<file path="src/rtl/hs_df.sv">
// ---------------------------------------------------------------------------
// hs_df -- one-bit half subtractor with registered outputs and statistics.
//
// Computes A - B as a difference bit and a borrow bit, both combinationally
// (usable with no clock at all), and also keeps registered copies plus two
// saturating counters: how many edges were sampled out of reset, and how
// many of those sampled a borrow.
//
// Parameters
//   CNT_W       width of both statistics counters (2..32)
//
// Ports (declaration order keeps Diff, Borrow, A, B first so a positional
// four-port hookup still binds the combinational subtractor)
//   Diff        out  A XOR B, combinational
//   Borrow      out  (NOT A) AND B, combinational
//   A           in   minuend bit
//   B           in   subtrahend bit
//   clk         in   rising-edge clock for all state
//   rst_n       in   synchronous active-low reset
//   Diff_q      out  Diff sampled on clk (one cycle latency)
//   Borrow_q    out  Borrow sampled on clk (one cycle latency)
//   borrow_cnt  out  saturating count of edges sampled with Borrow=1
//   sample_cnt  out  saturating count of edges sampled out of reset
// ---------------------------------------------------------------------------
module hs_df #(
  parameter int CNT_W = 8
) (
  output logic             Diff,
  output logic             Borrow,
  input  logic             A,
  input  logic             B,
  input  logic             clk,
  input  logic             rst_n,
  output logic             Diff_q,
  output logic             Borrow_q,
  output logic [CNT_W-1:0] borrow_cnt,
  output logic [CNT_W-1:0] sample_cnt
);

  localparam logic [CNT_W-1:0] CNT_MAX = '1;

  // Pure gate function: no dependence on clk or rst_n, so it stays valid
  // during reset and with the clock stopped.
  assign Diff   = A ^ B;
  assign Borrow = ~A & B;

  // The reset branch sits inside the clocked block with rst_n absent from the
  // sensitivity list, so dropping rst_n between edges changes nothing until
  // the next rising edge.
  always_ff @(posedge clk) begin
    if (!rst_n) begin
      // NOTE: non-blocking assignments keep every register sampling the
      // pre-edge values, so ordering inside this block does not matter.
      Diff_q     <= 1'b0;
      Borrow_q   <= 1'b0;
      borrow_cnt <= '0;
      sample_cnt <= '0;
    end else begin
      Diff_q   <= Diff;
      Borrow_q <= Borrow;
      // Both counters stop at all-ones instead of wrapping. borrow_cnt can
      // only advance on an edge where sample_cnt also advances or is already
      // saturated, so borrow_cnt <= sample_cnt holds at all times.
      if (sample_cnt != CNT_MAX) begin
        sample_cnt <= sample_cnt + 1'b1;
      end
      if (Borrow && (borrow_cnt != CNT_MAX)) begin
        borrow_cnt <= borrow_cnt + 1'b1;
      end
    end
  end

endmodule

</file>
<file path="config.mk">
export PLATFORM = asap7
export DESIGN_NAME = hs_df
export DESIGN_NICKNAME = d
export VERILOG_FILES = /design/src/rtl/hs_df.sv
export SDC_FILE = /design/constraint.sdc
export NUM_CORES = 1
export LEC_CHECK = 0
export ABC_CLOCK_PERIOD_IN_PS = 340
export BUFFER_PORTS_ARGS = -buffer_cell BUFx2_ASAP7_75t_R
export CAP_MARGIN = 10
export CORE_UTILIZATION = 50
export CORNER = TC
export CTS_CLUSTER_SIZE = 10
export DETAILED_ROUTE_END_ITERATION = 16
export HOLD_SLACK_MARGIN = 3.0
export PLACE_DENSITY = 0.77
export SLEW_MARGIN = 5
export SYNTH_ARGS = -nofsm -noshare
export SYNTH_HDL_FRONTEND = slang
export SYNTH_SLANG_ARGS = --single-unit
</file>
<file path="constraint.sdc">
# times in ps, capacitances in fF
create_clock -name clk -period 340 [get_ports clk]
set_input_delay 102 -clock clk [delete_from_list [all_inputs] [get_ports clk]]
set_output_delay 102 -clock clk [all_outputs]
set_load 1 [all_outputs]
</file>
==> impl_metrics.toml, run 1 <==
[detailed_routing]
vias_per_cell = 5.43
first_pass_iters = 2
drt-total-wl_um = 194
routedWlPerCell_um = 1.26
drt_iter0_markers = 20
ant_nets = 0
via_count = 836
drc_errors = 0

[placed_design]
gp_congestion = 0.506
dp_hpwl_um = 152
portBuffers = 23

[logic_synthesis]
syn_area_um2 = 11.8
ys_seq_elements = 18
yosys_warnings = 1
syn_nets = 100
yosysUniqueCellTypes = 20
synth_seq_area_share_pct = 44.5
syn_avg_cell_area_um2 = 0.123
syn_inst = 96

[cells_and_area]
drive_gt1_share_pct = 38.3
layout.nets = 125
antenna_cells = 0
multiInputGateArea_um2 = 5.25
nFillCells = 141
final_cell_mix = "BUFx2, INVx1, DFFHQNx1"
final_common_cell = "BUFx2"
utilization_pct = 65.8
seq_area_um2 = 5.25
area_delta_synth_final_pct = 23.0

[sta]
clock_skew_ps = 3.72
finalCriticalPeriod_ps = 280
post-route-period-util_pct = 82.4
worstMarginPinSlew_ps = 60.4
fmax_mhz = 3570
drv_slew = 0
rsz0062_at_grt = "false"
slew_headroom_pct = 81.1
setup_viol = 0
finalHoldViolCount = 0
finalSetupTns_ps = 0

[power]
power_switching_w = 0.0000259
power_leakage_nw = 13.2
power_frac_comb_pct = 8.5
p_seq_share_pct = 59.8
p_int_w = 0.0000834
pwr-share-clk_pct = 31.8
switching_share_pct = 23.7
power.density_mw_per_mm2 = 7540
ir_drop_uv = 2600

[worst_setup_path]
startpoint = "A"
start_kind = "input port"
regToRegSetupSlack_ps = 89
endpoint = "Borrow"
cp_cell_sequence = "BUFx2 -> INVx1 -> AND2x2 -> BUFx2"
cp-end-kind = "output port"
crit_buf_inv = 3
critPathMaxStageDelay_ps = 23
reg2reg_depth = 4
crit_path_top_delay_cell = "AND2x2"
r2r_start = "borrow_cnt[2]"
critPathArrivalTime_ps = 178
crit_family = "buffers and inverters"
r2r_end = "borrow_cnt[6]"
cp_data_required_time_ps = 238
path_depth = 4
crit_type = "in -> out"
path_common_cell = "BUFx2"
worstPathMaxFanout = 5

[floorplanning]
num_io_pins = 24
rows = 17
initial_core_util_pct = 53.5
fp.dieW_um = 6.86
die_h_um = 6.86
dieArea_um2 = 47.0
core_region_area_um2 = 22.1

[clock_tree]
cts_setup_buffers = 0
holdBufCountCts = 0
worstSkewPairLatency_ps = 46
clkTransAtPathRegs_ps = 32
clock_path_buffers = 2
cts_max_level = 1
cts-root-buf = "BUFx2"
cts_sinks = 18
cts_made_buffers = 3
cts_resized = 0
tritoncts = "built"

[global_route]
grt_start_max_net_pins = 18
grt_use_total_pct = 5.28
grt_overflow = 0
grt_pass1_vias = 829
grt_pass1_wl_um = 332

[min_path]
hp-class = "reg -> reg"

[run]
max-cap-violations = 0

[run_status]
status = "finished clean"
-- synth_stat cells --
cell type | instances | share of area [%]
NAND2x1 | 6 | 4.4
XOR2x2 | 1 | 1.4
BUFx2 | 2 | 1.2
OA21x2 | 3 | 2.6
OR3x1 | 7 | 5.2
INVx1 | 23 | 8.5
DFFHQNx1 | 18 | 44
OA211x2 | 8 | 7.9
OR2x2 | 2 | 1.5
BUFx6f | 1 | 1.2
OR4x2 | 2 | 2.0
NOR2x1 | 2 | 1.5
OR4x1 | 4 | 3.5
OAI21x1 | 4 | 4.0
AOI21x1 | 2 | 2.0
OR5x1 | 1 | 0.99
AND3x1 | 5 | 3.7
OR2x4 | 1 | 0.99
AO21x1 | 2 | 1.5
AND2x2 | 2 | 1.5
-- registers in the layout, indices dropped and copies added (netlist names) --
register    flops
Diff_q          1
Borrow_q        1
borrow_cnt      8
sample_cnt      8
-- per-stage QoR --
step | cells | setup WS [ps] | hold slack, ps | total power, W | instance area [um^2]
after CTS | 154 | 59.3 | 57.2 | 0.000110 | 14.5
final | 154 | 59.8 | 56.7 | 0.000109 | 14.5
after floorplan | 96 | 88.1 | 54.4 | 0.0000736 | 11.8
after global routing | 154 | 55.2 | 59.2 | 0.000112 | 14.5
after global placement | 150 | 57.8 | 57.0 | 0.0000773 | 14.2
after detailed placement | 150 | 54.7 | 57.5 | 0.0000775 | 14.2
-- how the worst min path moves through the flow --
stage                             start            end  slack (ps)  cells after the start
after floorplan           borrow_cnt[7]  borrow_cnt[7]          54                      1
after global placement    borrow_cnt[7]  borrow_cnt[7]          57                      1
after detailed placement  borrow_cnt[7]  borrow_cnt[7]          58                      1
after CTS                 borrow_cnt[7]  borrow_cnt[7]          57                      1
after global routing      borrow_cnt[7]  borrow_cnt[7]          59                      1
final                     borrow_cnt[7]  borrow_cnt[7]          57                      1
-- worst register-to-register path: cells and delay by family, from the launching register on --
kind | cells | stage delay, ps
AOI/OAI and AO/OA | 1 | 34
DFF | 1 | 76
and+or+nand+nor | 3 | 145
-- per-layer routing --
metal | routed length (um) | up-vias | global-route usage (%)
M7 | 0 | - | 0
M6 | 0 | 0 | 0
M5 | 11 | 0 | 3.06
M4 | 11 | 16 | 2.06
M3 | 91 | 35 | 9.82
M2 | 80 | 422 | 11.0
M1 | - | 363 | -
-- power by group through the flow --
stage / logic [W] / registers (W) / clock network, W
3_3_place_gp: 0.00000926 / 0.0000681 / 0
6_report: 0.00000924 / 0.0000654 / 0.0000347
2_1_floorplan: 0.00000567 / 0.0000679 / 0
5_1_grt: 0.00000980 / 0.0000654 / 0.0000368
3_5_place_dp: 0.00000937 / 0.0000681 / 0
4_1_cts: 0.00000939 / 0.0000654 / 0.0000350
-- area by class of cell --
| class | instances | share of cell area (%) |
|---|---|---|
| sequential | 18 | 36.2 |
| tap | 34 | 6.83 |
| multi-input combinational | 52 | 36.2 |
| clock buffer | 4 | 2.31 |
| timing repair buffer | 23 | 11.6 |
| inverter | 23 | 6.93 |
-- kinds of logic (layout without fill, tap and decap cells) --
group,Yosys count,after routing,share of synthesized area [%]
DFF,18,18,44.5
buffers and inverters,26,50,11.0
xor gates and xnor gates,1,1,1.36
and+or+nand+nor,32,32,25.2
AOI/OAI and AO/OA,19,19,17.9
Power figures use the tool's default switching activity.
==> run 2: changes to the inputs <==
Settings changed: ABC_CLOCK_PERIOD_IN_PS 340 to 224, CORE_UTILIZATION 50 to 47, PLACE_DENSITY 0.77 to 0.76.
Clock period 340 ps to 224 ps, I/O delays scaled along.
==> run 2 against run 1 <==
Effect of this change: the run now ends with negative setup slack unresolved; sequential share of layout area fell by 5.1 points; first-iteration DRC count is 10% lower; total power increased by 56%.
==> impl_metrics.toml, run 2 (same netlist as run 1, synthesis figures left out) <==
[run_status]
status = "finished with violations"
violations = "negative setup slack"

[sta]
fin_ws_ps = -0.735
finalHoldViolCount = 0
clock_skew_ps = 3.45
worstMarginPinSlew_ps = 54.5
drv_slew = 0
finalCriticalPeriod_ps = 225
rsz0062_at_grt = "true"
slew_headroom_pct = 83.0
fmax_mhz = 4450
setup_viol = 1
post-route-period-util_pct = 100

[global_route]
grt_pass1_vias = 927
grt_pass1_wl_um = 364
grt_start_max_net_pins = 18
grt_overflow = 0
grt_use_total_pct = 5.62

[cells_and_area]
nFillCells = 125
antenna_cells = 0
utilization_pct = 69.9
layout.nets = 148
largestRegisters = "borrow_cnt (8), sample_cnt (8)"
drive_gt1_share_pct = 53.8
seq_area_um2 = 5.25
multiInputGateArea_um2 = 5.32
final_cell_mix = "BUFx3, BUFx2, DFFHQNx1"
area_delta_synth_final_pct = 43.1
final_common_cell = "BUFx3"
postLayoutCellArea_um2 = 16.9

[detailed_routing]
ant_nets = 0
drc_errors = 0
drt_iter0_markers = 18
vias_per_cell = 5.47
routedWlPerCell_um = 1.28
first_pass_iters = 2
drt-total-wl_um = 229
via_count = 980

[floorplanning]
core_region_area_um2 = 24.1
rows = 18
die_h_um = 7.01
fp.dieW_um = 7.01
dieArea_um2 = 49.1
num_io_pins = 24
initial_core_util_pct = 48.9

[worst_setup_path]
crit_type = "reg -> out"
cp_cell_sequence = "BUFx3 -> INVx2 -> BUFx3"
path_common_cell = "BUFx3"
cp-end-kind = "output port"
critPathMaxStageDelay_ps = 60
cp_data_required_time_ps = 157
worstPathMaxFanout = 5
start_kind = "flip-flop"
crit_path_top_delay_cell = "DFFHQNx1"
critPathArrivalTime_ps = 158

[run]
max-cap-violations = 0

[power]
power.density_mw_per_mm2 = 10100
ir_drop_uv = 4560
power_leakage_nw = 18.3

[clock_tree]
clkTransAtPathRegs_ps = 32
tritoncts = "built"
clock_path_buffers = 2
cts_made_buffers = 3
cts-root-buf = "BUFx2"
worstSkewPairLatency_ps = 46
cts_sinks = 18
cts_max_level = 1

[placed_design]
portBuffers = 23
place_ws_ps = -16.1
gp_congestion = 0.460
dp_hpwl_um = 165
placed_area_um2 = 15.3

[min_path]
hp-class = "in -> reg"
## run 2: cell count changes in the layout (fill, tap and decap cells not counted)
| cell | change |
|---|---|
| OR4x1 | -1 |
| INVx1 | -6 |
| BUFx6f | +1 |
| BUFx2 | -6 |
| NOR2x2 | +1 |
| OR4x2 | +1 |
| INVx2 | +6 |
| BUFx3 | +28 |
| NOR2x1 | -1 |
## run 2: report_power, final
group          total [W]  internal (W)  leakage (nW)  switching [W]
combinational  0.0000188     0.0000108          14.0     0.00000802
sequential     0.0000985     0.0000970          3.98     0.00000149
clock          0.0000528     0.0000220         0.341      0.0000308
## run 2: critical path: cells and delay by family, from the launching register on
kind | cells | cell delay, ps
buf+inv | 3 | 51
flops | 1 | 60
## run 2: path summary, 6_finish.rpt
path                 startpoint       endpoint  slack, ps  depth (start not counted)
hold reg to reg   sample_cnt[3]  sample_cnt[3]         69                          2
setup / recovery  borrow_cnt[4]  borrow_cnt[4]       -0.7                          3
hold / removal                B       Borrow_q         38                          2
setup reg to reg  borrow_cnt[4]  borrow_cnt[2]          6                          6
## run 2: what timing repair did
action | CTS | global route
hold buffers | 0 | 0
setup endpoints to repair | 7 | 13
setup buffers | 7 | 6
resized for setup | 3 | 12
pin swaps | 0 | 0
## run 2: through the flow
| step | total power, W | TNS, ps | hold WS [ps] | cells |
|---|---|---|---|---|
| global placement | 0.000119 | -59.1 | 56.7 | 164 |
| CTS | 0.000169 | -1.06 | 37.6 | 174 |
| detailed placement | 0.000119 | -68.1 | 57.2 | 164 |
| finish | 0.000170 | -0.735 | 37.6 | 179 |
| global route | 0.000173 | -10.3 | 36.8 | 179 |
| floorplan | 0.000112 | -31.3 | 54.4 | 96 |
## run 2: per-layer routing
metal  wire [um]  share of wire [%]  global-route usage [%]  vias to the layer above
M3           108                 47                    10.6                       48
M4            18                7.9                    2.61                       15
M5             9                3.9                    2.41                        0
M7             0                  0                       0                        -
M6             0                  0                       0                        0
M1             -                  -                       -                      409
M2            93                 41                    12.1                      508
## run 2: layout make-up
| class | count | share of cell area [%] |
|---|---|---|
| Clock buffer | 4 | 1.99 |
| Multi-Input combinational cell | 52 | 31.5 |
| Sequential cell | 18 | 31.1 |
| Tap cell | 36 | 6.22 |
| Inverter | 23 | 6.48 |
| Timing Repair Buffer | 46 | 22.7 |
==> run 3: changes to the inputs <==
--- a/config.mk
+++ b/config.mk
@@ -10,3 +10,3 @@
 export CAP_MARGIN = 10
-export CORE_UTILIZATION = 47
+export CORE_UTILIZATION = 39
 export CORNER = TC
@@ -15,3 +15,3 @@
 export HOLD_SLACK_MARGIN = 3.0
-export PLACE_DENSITY = 0.76
+export PLACE_DENSITY = 0.65
 export SLEW_MARGIN = 5
--- a/constraint.sdc
+++ b/constraint.sdc
@@ -4,2 +4,2 @@
 set_output_delay 67.2 -clock clk [all_outputs]
-set_load 1 [all_outputs]
+set_load 5 [all_outputs]
==> run 3 against run 2 <==
Effect of this change: the run still ends with negative setup slack unresolved; register-to-register slack is essentially flat; clock skew is essentially flat; non-clock buffer count is the same; first-iteration DRC count shrank 17%; final area is the same; combinational power grew 31%.
==> impl_metrics.toml, run 3 (same netlist as run 1, synthesis figures left out) <==
[detailed_routing]
route.layer.m2.wl_um = 91
drt-total-wl_um = 219
wl_m4_um = 17
ant_nets = 0
vias_per_cell = 5.32
routedWlPerCell_um = 1.20
drt_iter0_markers = 15
via_count = 969
first_pass_iters = 2
wl_m3_um = 102
drc_errors = 0

[power]
p_seq_share_pct = 59.8
p_int_w = 0.000123
p_total_w = 0.000164
power.density_mw_per_mm2 = 9740
power_switching_w = 0.0000419
ir_drop_uv = 5030
pwr-share-clk_pct = 25.1
switching_share_pct = 25.5
power_leakage_nw = 18.5
power_frac_comb_pct = 15.0

[worst_setup_path]
startpoint = "sample_cnt[4]"
r2r_end = "borrow_cnt[5]"
start_kind = "flip-flop"
regToRegSetupSlack_ps = 5
endpoint = "sample_cnt[4]"
crit_type = "reg -> out"
crit_family = "flip-flops"
critPathMaxStageDelay_ps = 68
crit_path_top_delay_cell = "DFFHQNx1"
r2r_start = "borrow_cnt[0]"
cp_data_required_time_ps = 157
worstPathMaxFanout = 5
critPathArrivalTime_ps = 161
cp_cell_sequence = "INVx1 -> BUFx3"
cp-end-kind = "output port"
path_depth = 2
crit_buf_inv = 2
reg2reg_depth = 5

[cells_and_area]
largestRegisters = "borrow_cnt (8), sample_cnt (8)"
final_common_cell = "BUFx3"
antenna_cells = 0
layout.nets = 148
final_cell_mix = "BUFx3, INVx1, BUFx2"
nFillCells = 179
stdcell_count = 182
drive_gt1_share_pct = 49.3
area_delta_synth_final_pct = 43.1

[placed_design]
dp.cells = 163
dp_hpwl_um = 159
portBuffers = 23
gp_congestion = 0.487

[sta]
fin_ws_ps = -3.77
rsz0062_at_grt = "true"
slew_headroom_pct = 82.8
setup_viol = 1
clock_skew_ps = 3.41
finalHoldViolCount = 0
fmax_mhz = 4390
post-route-period-util_pct = 102
worstMarginPinSlew_ps = 55.1
finalCriticalPeriod_ps = 228
drv_slew = 0

[run]
max-cap-violations = 0

[floorplanning]
fp.dieW_um = 7.50
dieArea_um2 = 56.2
num_io_pins = 24
initial_core_util_pct = 40.0
die_h_um = 7.50
core_region_area_um2 = 29.5
rows = 20

[clock_tree]
worstSkewPairLatency_ps = 44
cts-root-buf = "BUFx2"
clkTransAtPathRegs_ps = 29
cts_made_buffers = 3
cts_sinks = 18
holdBufCountCts = 0
tritoncts = "built"
clock_path_buffers = 2
cts_max_level = 1

[global_route]
grt_use_total_pct = 4.99
grt_start_max_net_pins = 18
grt_pass1_vias = 934
grt_pass1_wl_um = 373
grt_overflow = 0

[min_path]
hp-class = "in -> reg"

[run_status]
violations = "negative setup slack"
status = "finished with violations"
## run 3: cell types whose count changed in the layout (fill, tap and decap cells not counted)
cell,previous run,this run
NOR2x2,1,0
NOR2x1,1,2
BUFx4f,1,0
INVx2,6,2
BUFx2,20,19
OR4x1,3,4
OR4x2,3,2
INVx1,17,21
BUFx6f,1,3
BUFx3,28,27
## run 3: power by group through the flow
stage	combinational [W]	sequential (W)	clock [W]
5_1_grt	0.0000257	0.0000985	0.0000441
3_3_place_gp	0.0000205	0.000103	0
2_1_floorplan	0.0000136	0.000103	0
6_report	0.0000247	0.0000984	0.0000413
4_1_cts	0.0000236	0.0000985	0.0000414
3_5_place_dp	0.0000206	0.000103	0
## run 3: how the worst min path moves through the flow
stage,cells past startpoint,start,end
after global routing,2,B,Borrow_q
after floorplan,1,borrow_cnt[7],borrow_cnt[7]
after global placement,1,sample_cnt[7],sample_cnt[7]
after CTS,2,B,Borrow_q
final,2,B,Borrow_q
after detailed placement,1,borrow_cnt[7],borrow_cnt[7]
## run 3: worst register-to-register path, stage by stage, from the launching register on
cell and delay [ps]:
DFFHQNx1 62, BUFx3 25, OR5x1 55, BUFx3 29
OAI21x1 12, AND3x1 25
## run 3: final cells by class
| type | instances | area (um^2) | share of cell area (%) |
|---|---|---|---|
| flip-flops and latches | 18 | 5.25 | 31.1 |
| repair buffers | 46 | 3.97 | 23.5 |
| clock buffers | 3 | 0.219 | 1.30 |
| inverters | 23 | 1.04 | 6.13 |
| well taps | 40 | 1.17 | 6.91 |
| multi-input cells | 52 | 5.25 | 31.1 |
## run 3: metal layers
metal / global-route usage (%) / vias up / share of wire [%]
M7: 0 / - / 0
M6: 0 / 0 / 0
M5: 2.22 / 0 / 3.7
M4: 2.03 / 15 / 7.8
M3: 9.57 / 52 / 47
M2: 10.7 / 494 / 42
M1: - / 408 / -
## run 3: metrics by stage
step / hold WS, ps / area [um^2] / setup slack (ps) / setup TNS, ps / utilization (%)
finish: 40.5 / 16.9 / -3.77 / -3.77 / 57.3
global route: 39.0 / 16.9 / -10.1 / -12.6 / 57.3
CTS: 40.6 / 16.3 / -4.29 / -4.29 / 55.3
detailed placement: 57.1 / 15.0 / -15.0 / -51.7 / 50.8
global placement: 57.3 / 15.0 / -14.2 / -51.4 / 50.8
floorplan: 54.4 / 11.8 / -14.4 / -30.6 / -
## run 3: timing repair
action,4_1_cts,5_1_grt
setup buffers,13,5
gates resized for setup,8,7
endpoints found under the setup margin,14,10
pin swaps,1,0
